File: config.mk
export PLATFORM = asap7
export DESIGN_NAME = regfile_dump
export DESIGN_NICKNAME = d
export VERILOG_FILES = /design/src/rtl/regfile_dump.sv
export SDC_FILE = /design/constraint.sdc
export NUM_CORES = 1
export LEC_CHECK = 0
export BUFFER_PORTS_ARGS = -buffer_cell BUFx4_ASAP7_75t_R
export CORE_ASPECT_RATIO = 0.75
export CORE_MARGIN = 1.2
export CORE_UTILIZATION = 25
export CORNER = BC
export CTS_BUF_LIST = BUFx4_ASAP7_75t_R
export CTS_CLUSTER_DIAMETER = 10
export DETAILED_ROUTE_END_ITERATION = 6
export PLACE_DENSITY_LB_ADDON = 0.12
export SYNTH_ARGS = -nofsm -noshare
export SYNTH_HDL_FRONTEND = slang
export SYNTH_SLANG_ARGS = --single-unit
File: constraint.sdc
# times in ps, capacitances in fF
create_clock -name CLK -period 250 [get_ports CLK]
set_input_delay 25 -clock CLK [delete_from_list [all_inputs] [get_ports CLK]]
set_output_delay 25 -clock CLK [all_outputs]
set_load 2 [all_outputs]
File: src/rtl/regfile_dump.sv
// Register-file dump engine: streams r[FIRST..LAST] out over a valid/ready port, two cycles per word.
// Optional `REGFILE_DUMP_CLEAR_EN adds a CLEAR pass that zeroes the dumped range after the last word.
module regfile_dump (
  input  logic        CLK,
  input  logic        RST,
  input  logic        START,
  input  logic [4:0]  FIRST,
  input  logic [4:0]  LAST,
  output logic [4:0]  A1,
  input  logic [31:0] RD1,
  output logic [31:0] DOUT,
  output logic [4:0]  DIDX,
  output logic        DVALID,
  input  logic        DREADY,
  output logic        WE3,
  output logic [4:0]  A3,
  output logic [31:0] WD3,
  output logic        BUSY,
  output logic        DONE
);

`ifdef REGFILE_DUMP_CLEAR_EN
  typedef enum logic [2:0] {IDLE, READ, HOLD, CLEAR, FINISH} state_t;
`else
  typedef enum logic [2:0] {IDLE, READ, HOLD, FINISH} state_t;
`endif

  state_t      state;
  logic [4:0]  index;
  logic [4:0]  last_q;
  logic [31:0] dout_q;
  logic [4:0]  didx_q;
  logic        dvalid_q;
  logic        busy_q;
  logic        done_q;

`ifdef REGFILE_DUMP_CLEAR_EN
  logic [4:0]  first_q;
  logic        we3_q;
  logic [4:0]  a3_q;
`endif

  always_ff @(posedge CLK or posedge RST) begin
    if (RST) begin
      state    <= IDLE;
      index    <= '0;
      last_q   <= '0;
      dout_q   <= '0;
      didx_q   <= '0;
      dvalid_q <= 1'b0;
      busy_q   <= 1'b0;
      done_q   <= 1'b0;
`ifdef REGFILE_DUMP_CLEAR_EN
      first_q  <= '0;
      we3_q    <= 1'b0;
      a3_q     <= '0;
`endif
    end else begin
      done_q <= 1'b0;
      case (state)
        IDLE: begin
          if (START) begin
            index  <= FIRST;
            last_q <= LAST;
            busy_q <= 1'b1;
`ifdef REGFILE_DUMP_CLEAR_EN
            first_q <= FIRST;
`endif
            if (FIRST <= LAST) begin
              state <= READ;
            end else begin
              state  <= FINISH;
              done_q <= 1'b1;
            end
          end
        end
        READ: begin
          dout_q   <= RD1;
          didx_q   <= index;
          dvalid_q <= 1'b1;
          state    <= HOLD;
        end
        HOLD: begin
          if (DREADY) begin
            dvalid_q <= 1'b0;
            // End test precedes the increment so LAST=31 never wraps to 0.
            if (index == last_q) begin
`ifdef REGFILE_DUMP_CLEAR_EN
              state <= CLEAR;
              we3_q <= 1'b1;
              a3_q  <= first_q;
`else
              state  <= FINISH;
              done_q <= 1'b1;
`endif
            end else begin
              index <= index + 5'd1;
              state <= READ;
            end
          end
        end
`ifdef REGFILE_DUMP_CLEAR_EN
        CLEAR: begin
          if (a3_q == last_q) begin
            we3_q  <= 1'b0;
            a3_q   <= '0;
            state  <= FINISH;
            done_q <= 1'b1;
          end else begin
            a3_q <= a3_q + 5'd1;
          end
        end
`endif
        FINISH: begin
          busy_q <= 1'b0;
          state  <= IDLE;
        end
        default: begin
          busy_q <= 1'b0;
          state  <= IDLE;
        end
      endcase
    end
  end

  assign A1     = index;
  assign DOUT   = dout_q;
  assign DIDX   = didx_q;
  assign DVALID = dvalid_q;
  assign BUSY   = busy_q;
  assign DONE   = done_q;
  assign WD3    = '0;

`ifdef REGFILE_DUMP_CLEAR_EN
  assign WE3 = we3_q;
  assign A3  = a3_q;
`else
  assign WE3 = 1'b0;
  assign A3  = '0;
`endif

endmodule

==> results of run 1 <==
-- cell type report --
cell class	count	area (sq um)
fill	817	102
sequential	52	19.7
multi-input combinational	141	14.3
timing repair buffer	139	12.9
tie	90	3.94
inverter	59	2.74
tap	80	2.33
clock buffer	6	0.612
clock inverter	2	0.131
-- logic make-up (layout without fill, tap and decap cells) --
| group | Yosys count | after routing | synth area share [%] |
|---|---|---|---|
| buffers and inverters | 114 | 206 | 17.2 |
| XOR/XNOR | 3 | 3 | 1.20 |
| adder cells (fa/ha/maj) | 1 | 1 | 0.318 |
| AND/OR/NAND/NOR | 24 | 24 | 5.48 |
| flip-flops | 52 | 52 | 47.8 |
| other | 2 | 90 | 0.212 |
| AO/OA/AOI/OAI | 113 | 113 | 27.8 |
-- worst paths after layout --
kind	end	slack, ps	depth (start not counted)
max	state[1]$_DFFE_PP0P_	32	5
min	DOUT[6]$_DFFE_PP0P_	6	3
max reg2reg	state[1]$_DFFE_PP0P_	32	5
min reg2reg	DVALID$_DFFE_PP0P_	41	1
max in group asynchronous	DOUT[24]$_DFFE_PP0P_	219	3
min in group CLK	DOUT[27]$_DFFE_PP0P_	8	3
-- critical path, cell delays in order (launching register included) --
cell and delay, ps:
DFFASRHQNx1 71, INVx8 10, AO221x1 22, OR5x1 59
AO32x1 33, AOI21x1 9
-- power groups by stage --
stage	Combinational (uW)	Sequential, uW	Clock, uW
after detailed placement	1210	666	0
after global placement	1220	665	0
final	1220	652	164
after CTS	1230	654	171
after floorplan	925	637	0
after global routing	1280	662	180
-- per-layer routing --
metal,up-vias,part of all wire [%]
M5,0,7.2
M1,1215,-
M4,82,9.3
M7,-,0
M2,1685,41
M3,208,42
M6,0,0
-- per-stage QoR --
| step | worst slack, ps | util (%) | instance area [sq um] |
|---|---|---|---|
| after floorplan | 57.9 | - | 45.1 |
| after global placement | 35.3 | 33.2 | 52.9 |
| after detailed placement | 34.6 | 33.2 | 52.9 |
| after CTS | 32.1 | 35.6 | 56.7 |
| after global routing | 27.9 | 35.6 | 56.7 |
| final | 32.4 | 35.6 | 56.7 |
-- cell usage after synthesis (3+ instances only) --
cell	number
INVx1	56
DFFASRHQNx1	52
BUFx2	50
AO21x1	44
OA21x2	42
AOI21x1	11
NAND2x1	10
AND2x2	5
OA211x2	5
BUFx6f	4
OAI22x1	3
-- state kept, by name, summed over array words and instances (netlist names) --
name / cells
DIDX: 5
BUSY: 1
last_q: 5
DVALID: 1
DOUT: 32
A1: 5
state: 2
DONE: 1
==> metrics.txt, run 1 <==
status completed; die area between 200 and 250 sq um; largest net degree at the start of global routing 40; max_slew headroom between 70% and 80%; minimum clock period roughly 220 ps; M4 Wirelength around 97 um; Internal about 1300 uW; Core Rows 40; Critical Path AT between 200 and 250 ps; mapped cell area roughly 41 sq um; Final setup viols 0; highest clock rate approximately 4600 MHz; fin crit share roughly 87%; first-pass GRT wire length 1600 um; worst hold path class in -> async; Routed M2 length 431 um; H-Tree Depth 2; P_sw between 700 and 800 uW; Routed WL per cell between 1.5 and 2 um; Initial Util 25.9%; Distinct cells, synth 32; via count between 3000 and 4000; VDD IR max 7.05 mV; CTS Root Cell BUFx4; IO Pins approximately 130; Tot Pwr roughly 2000 uW; Post-Route Setup TNS 0 ps; # nets final about 530; M3 Usage GRT ~9.6%; Via density 5.61; fin cells 569; Async SR Flop Fraction 100%; CTS sink count between 50 and 60; ys flop type DFFASRHQNx1; GR Util M4 2.18%; CTS clk-pin slew, worst paths 22 ps; Req. time, crit path 282 ps; Gate Count Post-Synth between 300 and 400; Diodes inserted 0; Pwr Density 35800 nW/um^2; M2 Use GR 12.7%; Routability Congestion roughly 0.56; GRT overflow 0; hold_buf cts 42; CP startpoint kind flip-flop; DRC Markers 0; Slew @ Worst Pin 84.3 ps; Crit Path Class reg -> reg; Clock Power Share between 8 and 9%; 1st-iter DRT viols ~60; Yosys Warn Count 1; final hold vios 0; Detailed Route WL 1040 um; Setup Skew about 3.1 ps; number of max-cap violations 0; CP startpoint A1[0]$_DFFE_PP0P_; Setup crit end kind flip-flop; Sw Share a little under two fifths; dominant cells by area after synthesis DFFASRHQNx1, OA21x2, AO21x1; r2r startpoint A1[0]$_DFFE_PP0P_; port bufs 90; hpwl dp roughly 780 um; vias in the first global route about 3200; Setup Buffers After CTS 0; synthesized area per cell approximately 0.13 sq um; core footprint between 150 and 200 sq um; CTS tree built; commonest non-fill, non-tap cell in the layout BUFx4; fraction of layout cells with a size suffix above 1 between 40 and 50%; critical path peak fanout 8; antenna-violating nets left 0; register area share after synthesis between 40% and 50%; Synth top area share between 40% and 50%; sequential power share ~32%; total global-route track usage between 5 and 6%; Synth area leader DFFASRHQNx1; CTS Buf Count 5; die width 17.2 um; worst skew pair latency about 46 ps; RSZ-0062 raised after global routing no; Hold WS between 5 and 6 ps; LEAKAGE approximately 0.027 uW; Layout area overhead 37.6%; most frequent cells in the layout BUFx4, INVx1, DFFASRHQNx1, TIEHIx1, AO21x1; Max Slew Vio Count 0; TritonRoute pass-1 iters 3; Die Y around 14 um; #FFs+latches synth between 50 and 60; post-CTS sizing 0; layer with the highest usage M2; power share of the combinational group approximately 60%; CTS max path bufs 2; placed cell count 519; M3 WL roughly 440 um
(Power assumes the default switching activity.)
==> run 2, diff against run 1 <==
==> constraint.sdc (replaced) <==
# times in ps, capacitances in fF
create_clock -name CLK -period 280 [get_ports CLK]
set_input_delay 28 -clock CLK [delete_from_list [all_inputs] [get_ports CLK]]
set_output_delay 28 -clock CLK [all_outputs]
set_load 2 [all_outputs]
==> metrics.txt, run 2 (synthesis results as in run 1) <==
status completed; Req. time, crit path roughly 310 ps; Hold WS between 3 and 4 ps; Final Core Density 35.3%; hpwl dp between 700 and 800 um; CTS tree built; 1st-iter DRT viols 61; Die Y roughly 14 um; TritonRoute pass-1 iters 2; Detailed Route WL 1060 um; fin crit share 78.7%; FILL cells between 800 and 900; Crit Path Class reg -> reg; max FFs per register 32; final hold vios 0; core footprint 159 sq um; Core Rows 40; CTS sink count between 50 and 60; fraction of layout cells with a size suffix above 1 between 40 and 50%; first-pass GRT wire length between 1500 and 2000 um; Routed WL per cell 1.88 um; die area roughly 230 sq um; IO Pins ~130; Critical Path AT roughly 250 ps; M3 WL roughly 440 um; LEAKAGE between 0.02 and 0.03 uW; Post-Route Setup TNS 0 ps; GRT overflow 0; worst skew pair latency between 40 and 50 ps; multi-input logic area 14.3 sq um; critical path peak fanout 8; die width ~17 um; Slew @ Worst Pin around 86 ps; minimum clock period ~220 ps; CP startpoint kind flip-flop; Tot Pwr about 1800 uW; commonest non-fill, non-tap cell in the layout BUFx4; CTS clk-pin slew, worst paths between 20 and 25 ps; most frequent cells in the layout BUFx4, INVx1, DFFASRHQNx1, TIEHIx1, AO21x1; H-Tree Depth 2; Initial Util 25.9%; slowest stage delay, CP between 70 and 80 ps; CP Cell Sequence INVx8 > AO221x1 > OR5x1 > AO32x1 > AOI21x1; CTS Root Cell BUFx4; antenna-violating nets left 0; Slowest-stage cell, CP DFFASRHQNx1; highest clock rate ~4500 MHz; Storage cell area about 20 sq um; Setup crit end kind flip-flop; vias in the first global route roughly 3100; total global-route track usage 5.51%; M4 Wirelength approximately 81 um; Pwr Density around 32000 nW/um^2; Setup Buffers After CTS 0; via count about 3200; Setup Skew 2.96 ps; CTS max path bufs 2; # nets final 527; number of max-cap violations 0; VDD IR max a little over 6 mV; Diodes inserted 0; Max Slew Vio Count 0; RSZ-0062 raised after global routing no; DRC Markers 0; Layout area overhead 36.4%; largest net degree at the start of global routing 46; CTS Buf Count 5; Via density between 5 and 6; port bufs 90; worst hold path class in -> reg; Routed M2 length roughly 460 um; Final setup viols 0; max_slew headroom 73.1%; Routability Congestion 0.572
## run 2: changes by cell type in the layout (fill, tap and decap cells not counted)
cell    previous run  this run
BUFx3              6         1
BUFx6f             1         3
BUFx2             42        38
BUFx4             96        95
INVx2              1         2
## run 2: layout make-up
type / count / share of cell area [%]
Clock inverter: 3 / 0.337
Clock buffer: 5 / 0.907
Tap cell: 80 / 4.15
Inverter: 59 / 4.87
Tie cell: 90 / 7.00
Sequential cell: 52 / 35.1
Multi-Input combinational cell: 141 / 25.5
Timing Repair Buffer: 132 / 22.2
## run 2: routing by layer
layer | track usage [%] | vias up | share of wire (%)
M6 | 0 | 0 | 0
M3 | 9.51 | 195 | 42
M1 | - | 1201 | -
M7 | 0 | - | 0
M5 | 2.51 | 0 | 6.4
M4 | 1.99 | 82 | 7.7
M2 | 13.2 | 1727 | 44
## run 2: timing repair
action,4_1_cts,5_1_grt
gates resized for setup,0,0
hold buffers,38,0
hold endpoints to repair,38,0
## run 2: power breakdown
group / internal (uW) / switching [uW] / total (uW)
Combinational: 585 / 492 / 1080
Clock: 47.6 / 93.7 / 141
Sequential: 501 / 86.3 / 587
## run 2: final timing paths
check	startpoint	slack, ps	cells after the start	endpoint
max in group asynchronous	RST	209	3	DOUT[23]$_DFFE_PP0P_
min in group asynchronous	RST	4	2	DOUT[5]$_DFFE_PP0P_
worst max register to register	A1[0]$_DFFE_PP0P_	60	5	state[1]$_DFFE_PP0P_
worst min-delay path	FIRST[4]	3	3	A1[4]$_DFFE_PP0P_
worst max-delay path	A1[0]$_DFFE_PP0P_	60	5	state[1]$_DFFE_PP0P_
worst min register to register	DVALID$_DFFE_PP0P_	42	1	DVALID$_DFFE_PP0P_
## run 2: critical path: cells and delay by family (launching register included)
family	cells	cell delay [ps]
flops	1	72
compound gates	3	65
simple gates	1	60
buf+inv	1	10
## run 2: metrics by stage
step,instances,setup slack (ps),area (sq um)
3_5_place_dp,516,62.3,52.8
6_report,562,59.7,56.2
3_3_place_gp,516,63.7,52.8
4_1_cts,562,60.6,56.2
2_1_floorplan,397,87.9,45.1
5_1_grt,562,54.9,56.2
==> run 3, diff against run 2 <==
--- a/config.mk
+++ b/config.mk
@@ -5,6 +5,7 @@
 export SDC_FILE = /design/constraint.sdc
 export NUM_CORES = 1
 export LEC_CHECK = 0
+export ABC_AREA = 1
 export BUFFER_PORTS_ARGS = -buffer_cell BUFx4_ASAP7_75t_R
 export CORE_ASPECT_RATIO = 0.75
 export CORE_MARGIN = 1.2
==> constraint.sdc (replaced) <==
# times in ps, capacitances in fF
create_clock -name CLK -period 210 [get_ports CLK]
set_input_delay 21 -clock CLK [delete_from_list [all_inputs] [get_ports CLK]]
set_output_delay 21 -clock CLK [all_outputs]
set_load 2 [all_outputs]
==> metrics.txt, run 3 <==
synthesized area per cell ~0.13 sq um; Slowest-stage cell, CP DFFASRHQNx1; commonest non-fill, non-tap cell in the layout BUFx4; CTS sink count 52; CP startpoint kind flip-flop; cell with the most instances after synthesis INVx1; Req. time, crit path around 240 ps; Slew @ Worst Pin about 120 ps; largest net degree at the start of global routing 53; ys flop type DFFASRHQNx1; number of max-cap violations 0; Synth area leader DFFASRHQNx1; Tot Pwr 2250 uW; Routed WL per cell approximately 1.5 um; max FFs per register 32; post-CTS sizing 0; power share of the combinational group 57.2%; FILL cells 824; Initial Util 25.8%; Hold EP DOUT[19]$_DFFE_PP0P_; Yosys Warn Count 1; r2r startpoint state[1]$_DFFE_PP0P_; Distinct cells, synth 24; register area share after synthesis between 40% and 50%; TritonRoute pass-1 iters 2; CTS tree built; first-pass GRT wire length around 1400 um; worst skew pair latency 45 ps; hold_buf cts 38; # nets final ~540; via count around 2900; Max Slew Vio Count 0; Storage cell area 19.7 sq um; worst hold start RD1[19]; critical path peak fanout 10; GRT overflow 0; Clock Power Share 8.6%; VDD IR max around 8.6 mV; fraction of layout cells with a size suffix above 1 between 30% and 40%; Setup Buffers After CTS 0; H-Tree Depth 2; die width approximately 17 um; minimum clock period between 150 and 200 ps; Via density between 4 and 5; Die Y roughly 13 um; Gate Count Post-Synth 315; 1st-iter DRT viols 48; hpwl dp around 700 um; Setup crit end kind flip-flop; Synth top area share approximately half; M3 WL between 300 and 400 um; Internal between 1000 and 1500 uW; Routability Congestion just over 0.5; Final Core Density 35.9%; status completed; most frequent cells in the layout BUFx4, INVx1, NOR2x1; Critical Path AT roughly 220 ps; post-route setup slack between 20 and 25 ps; Place WS around 29 ps; fin crit share 88.5%; core footprint 159 sq um; Commonest cells post-synth INVx1, NOR2x1, DFFASRHQNx1, AO21x1, BUFx2; CP Cell Sequence NOR2x2 > INVx6 > NOR2x2 > NAND3x2 > NAND2x2 > NOR2x1 > AOI21x1; cells on worst reg2reg path 7; Routed M2 length approximately 370 um; mapped cell area around 41 sq um; Detailed Route WL around 880 um; port bufs 90; worst hold path class in -> reg; Sw Share 39.9%; M4 Wirelength between 70 and 80 um; worst r2r dst A1[2]$_DFFE_PP0P_; vias in the first global route around 2900; multi-input logic area roughly 15 sq um; P_sw 898 uW; DRC Markers 0; placed inst area 53.6 sq um; Post-Route Setup TNS 0 ps; final hold vios 0; antenna-violating nets left 0; total global-route track usage under 10%; Worst R2R Setup Slack 24 ps; Layout area overhead 39.2%; LEAKAGE ~0.026 uW; slowest stage delay, CP 58 ps; Crit Path Class reg -> reg; highest clock rate around 5400 MHz; Hold Crit Depth 3; IO Pins approximately 130; Final setup viols 0; #FFs+latches synth 52; CTS max path bufs 2; Setup Skew approximately 3.5 ps; max_slew headroom 61.6%; Pwr Density ~40000 nW/um^2; CTS Buf Count 5; sequential power share ~34%; die area ~230 sq um; RSZ-0062 raised after global routing no; Core Rows 40; CTS clk-pin slew, worst paths ~23 ps; Diodes inserted 0; CTS Root Cell BUFx4; Async SR Flop Fraction 100%; Design Area, Final approximately 57 sq um; dominant cells by area after synthesis DFFASRHQNx1, NOR2x1, AO21x1; most used cell, CP NOR2x2
==> run 3: power groups by stage <==
stage	clock [uW]	sequential [uW]	combinational, uW
floorplan	0	772	921
global placement	0	782	1290
detailed placement	0	782	1290
CTS	204	772	1310
global route	213	781	1360
finish	194	769	1290
==> run 3: critical path: cells and delay by family, from the launching register on <==
family	cells	cell delay, ps
DFF	1	58
and+or+nand+nor	5	89
AOI/OAI and AO/OA	1	10
buffers and inverters	1	11
==> run 3: routing by layer <==
layer | part of all wire, % | global-route usage [%] | up-vias
M1 | - | - | 1173
M2 | 42 | 10.8 | 1475
M3 | 41 | 8.09 | 159
M4 | 8.4 | 2.34 | 75
M5 | 8.2 | 2.45 | 0
M6 | 0 | 0 | 0
M7 | 0 | 0 | -
==> run 3: worst max path at each step <==
stage	start	to	cells past startpoint	slack [ps]
CTS	state[1]$_DFFE_PP0P_	A1[2]$_DFFE_PP0P_	6	25
global placement	state[1]$_DFFE_PP0P_	A1[2]$_DFFE_PP0P_	7	31
global route	state[1]$_DFFE_PP0P_	A1[2]$_DFFE_PP0P_	7	15
detailed placement	state[1]$_DFFE_PP0P_	A1[2]$_DFFE_PP0P_	6	29
finish	state[1]$_DFFE_PP0P_	A1[2]$_DFFE_PP0P_	7	24
floorplan	state[0]$_DFFE_PP0P_	A1[2]$_DFFE_PP0P_	8	30
==> run 3: cell type report <==
type                            count  area share (%)
Timing Repair Buffer              134            22.0
Inverter                           62            5.03
Multi-Input combinational cell    152            26.2
Tap cell                           80            4.09
Sequential cell                    52            34.5
Tie cell                           90            6.89
Clock inverter                      3           0.409
Clock buffer                        5           0.894
==> run 3: kinds of logic after synthesis <==
kind of cell           synth area share, %
XOR/XNOR                              3.52
AND/OR/NAND/NOR                       18.5
other                                0.213
flip-flops                            48.1
AO/OA/AOI/OAI                         14.3
buffers and inverters                 15.4
==> run 3: metrics by stage <==
stage	hold slack (ps)	std cells
after floorplan	23.9	403
after global placement	41.3	532
after detailed placement	41.5	532
after CTS	1.18	578
after global routing	0.0319	578
final	2.73	578
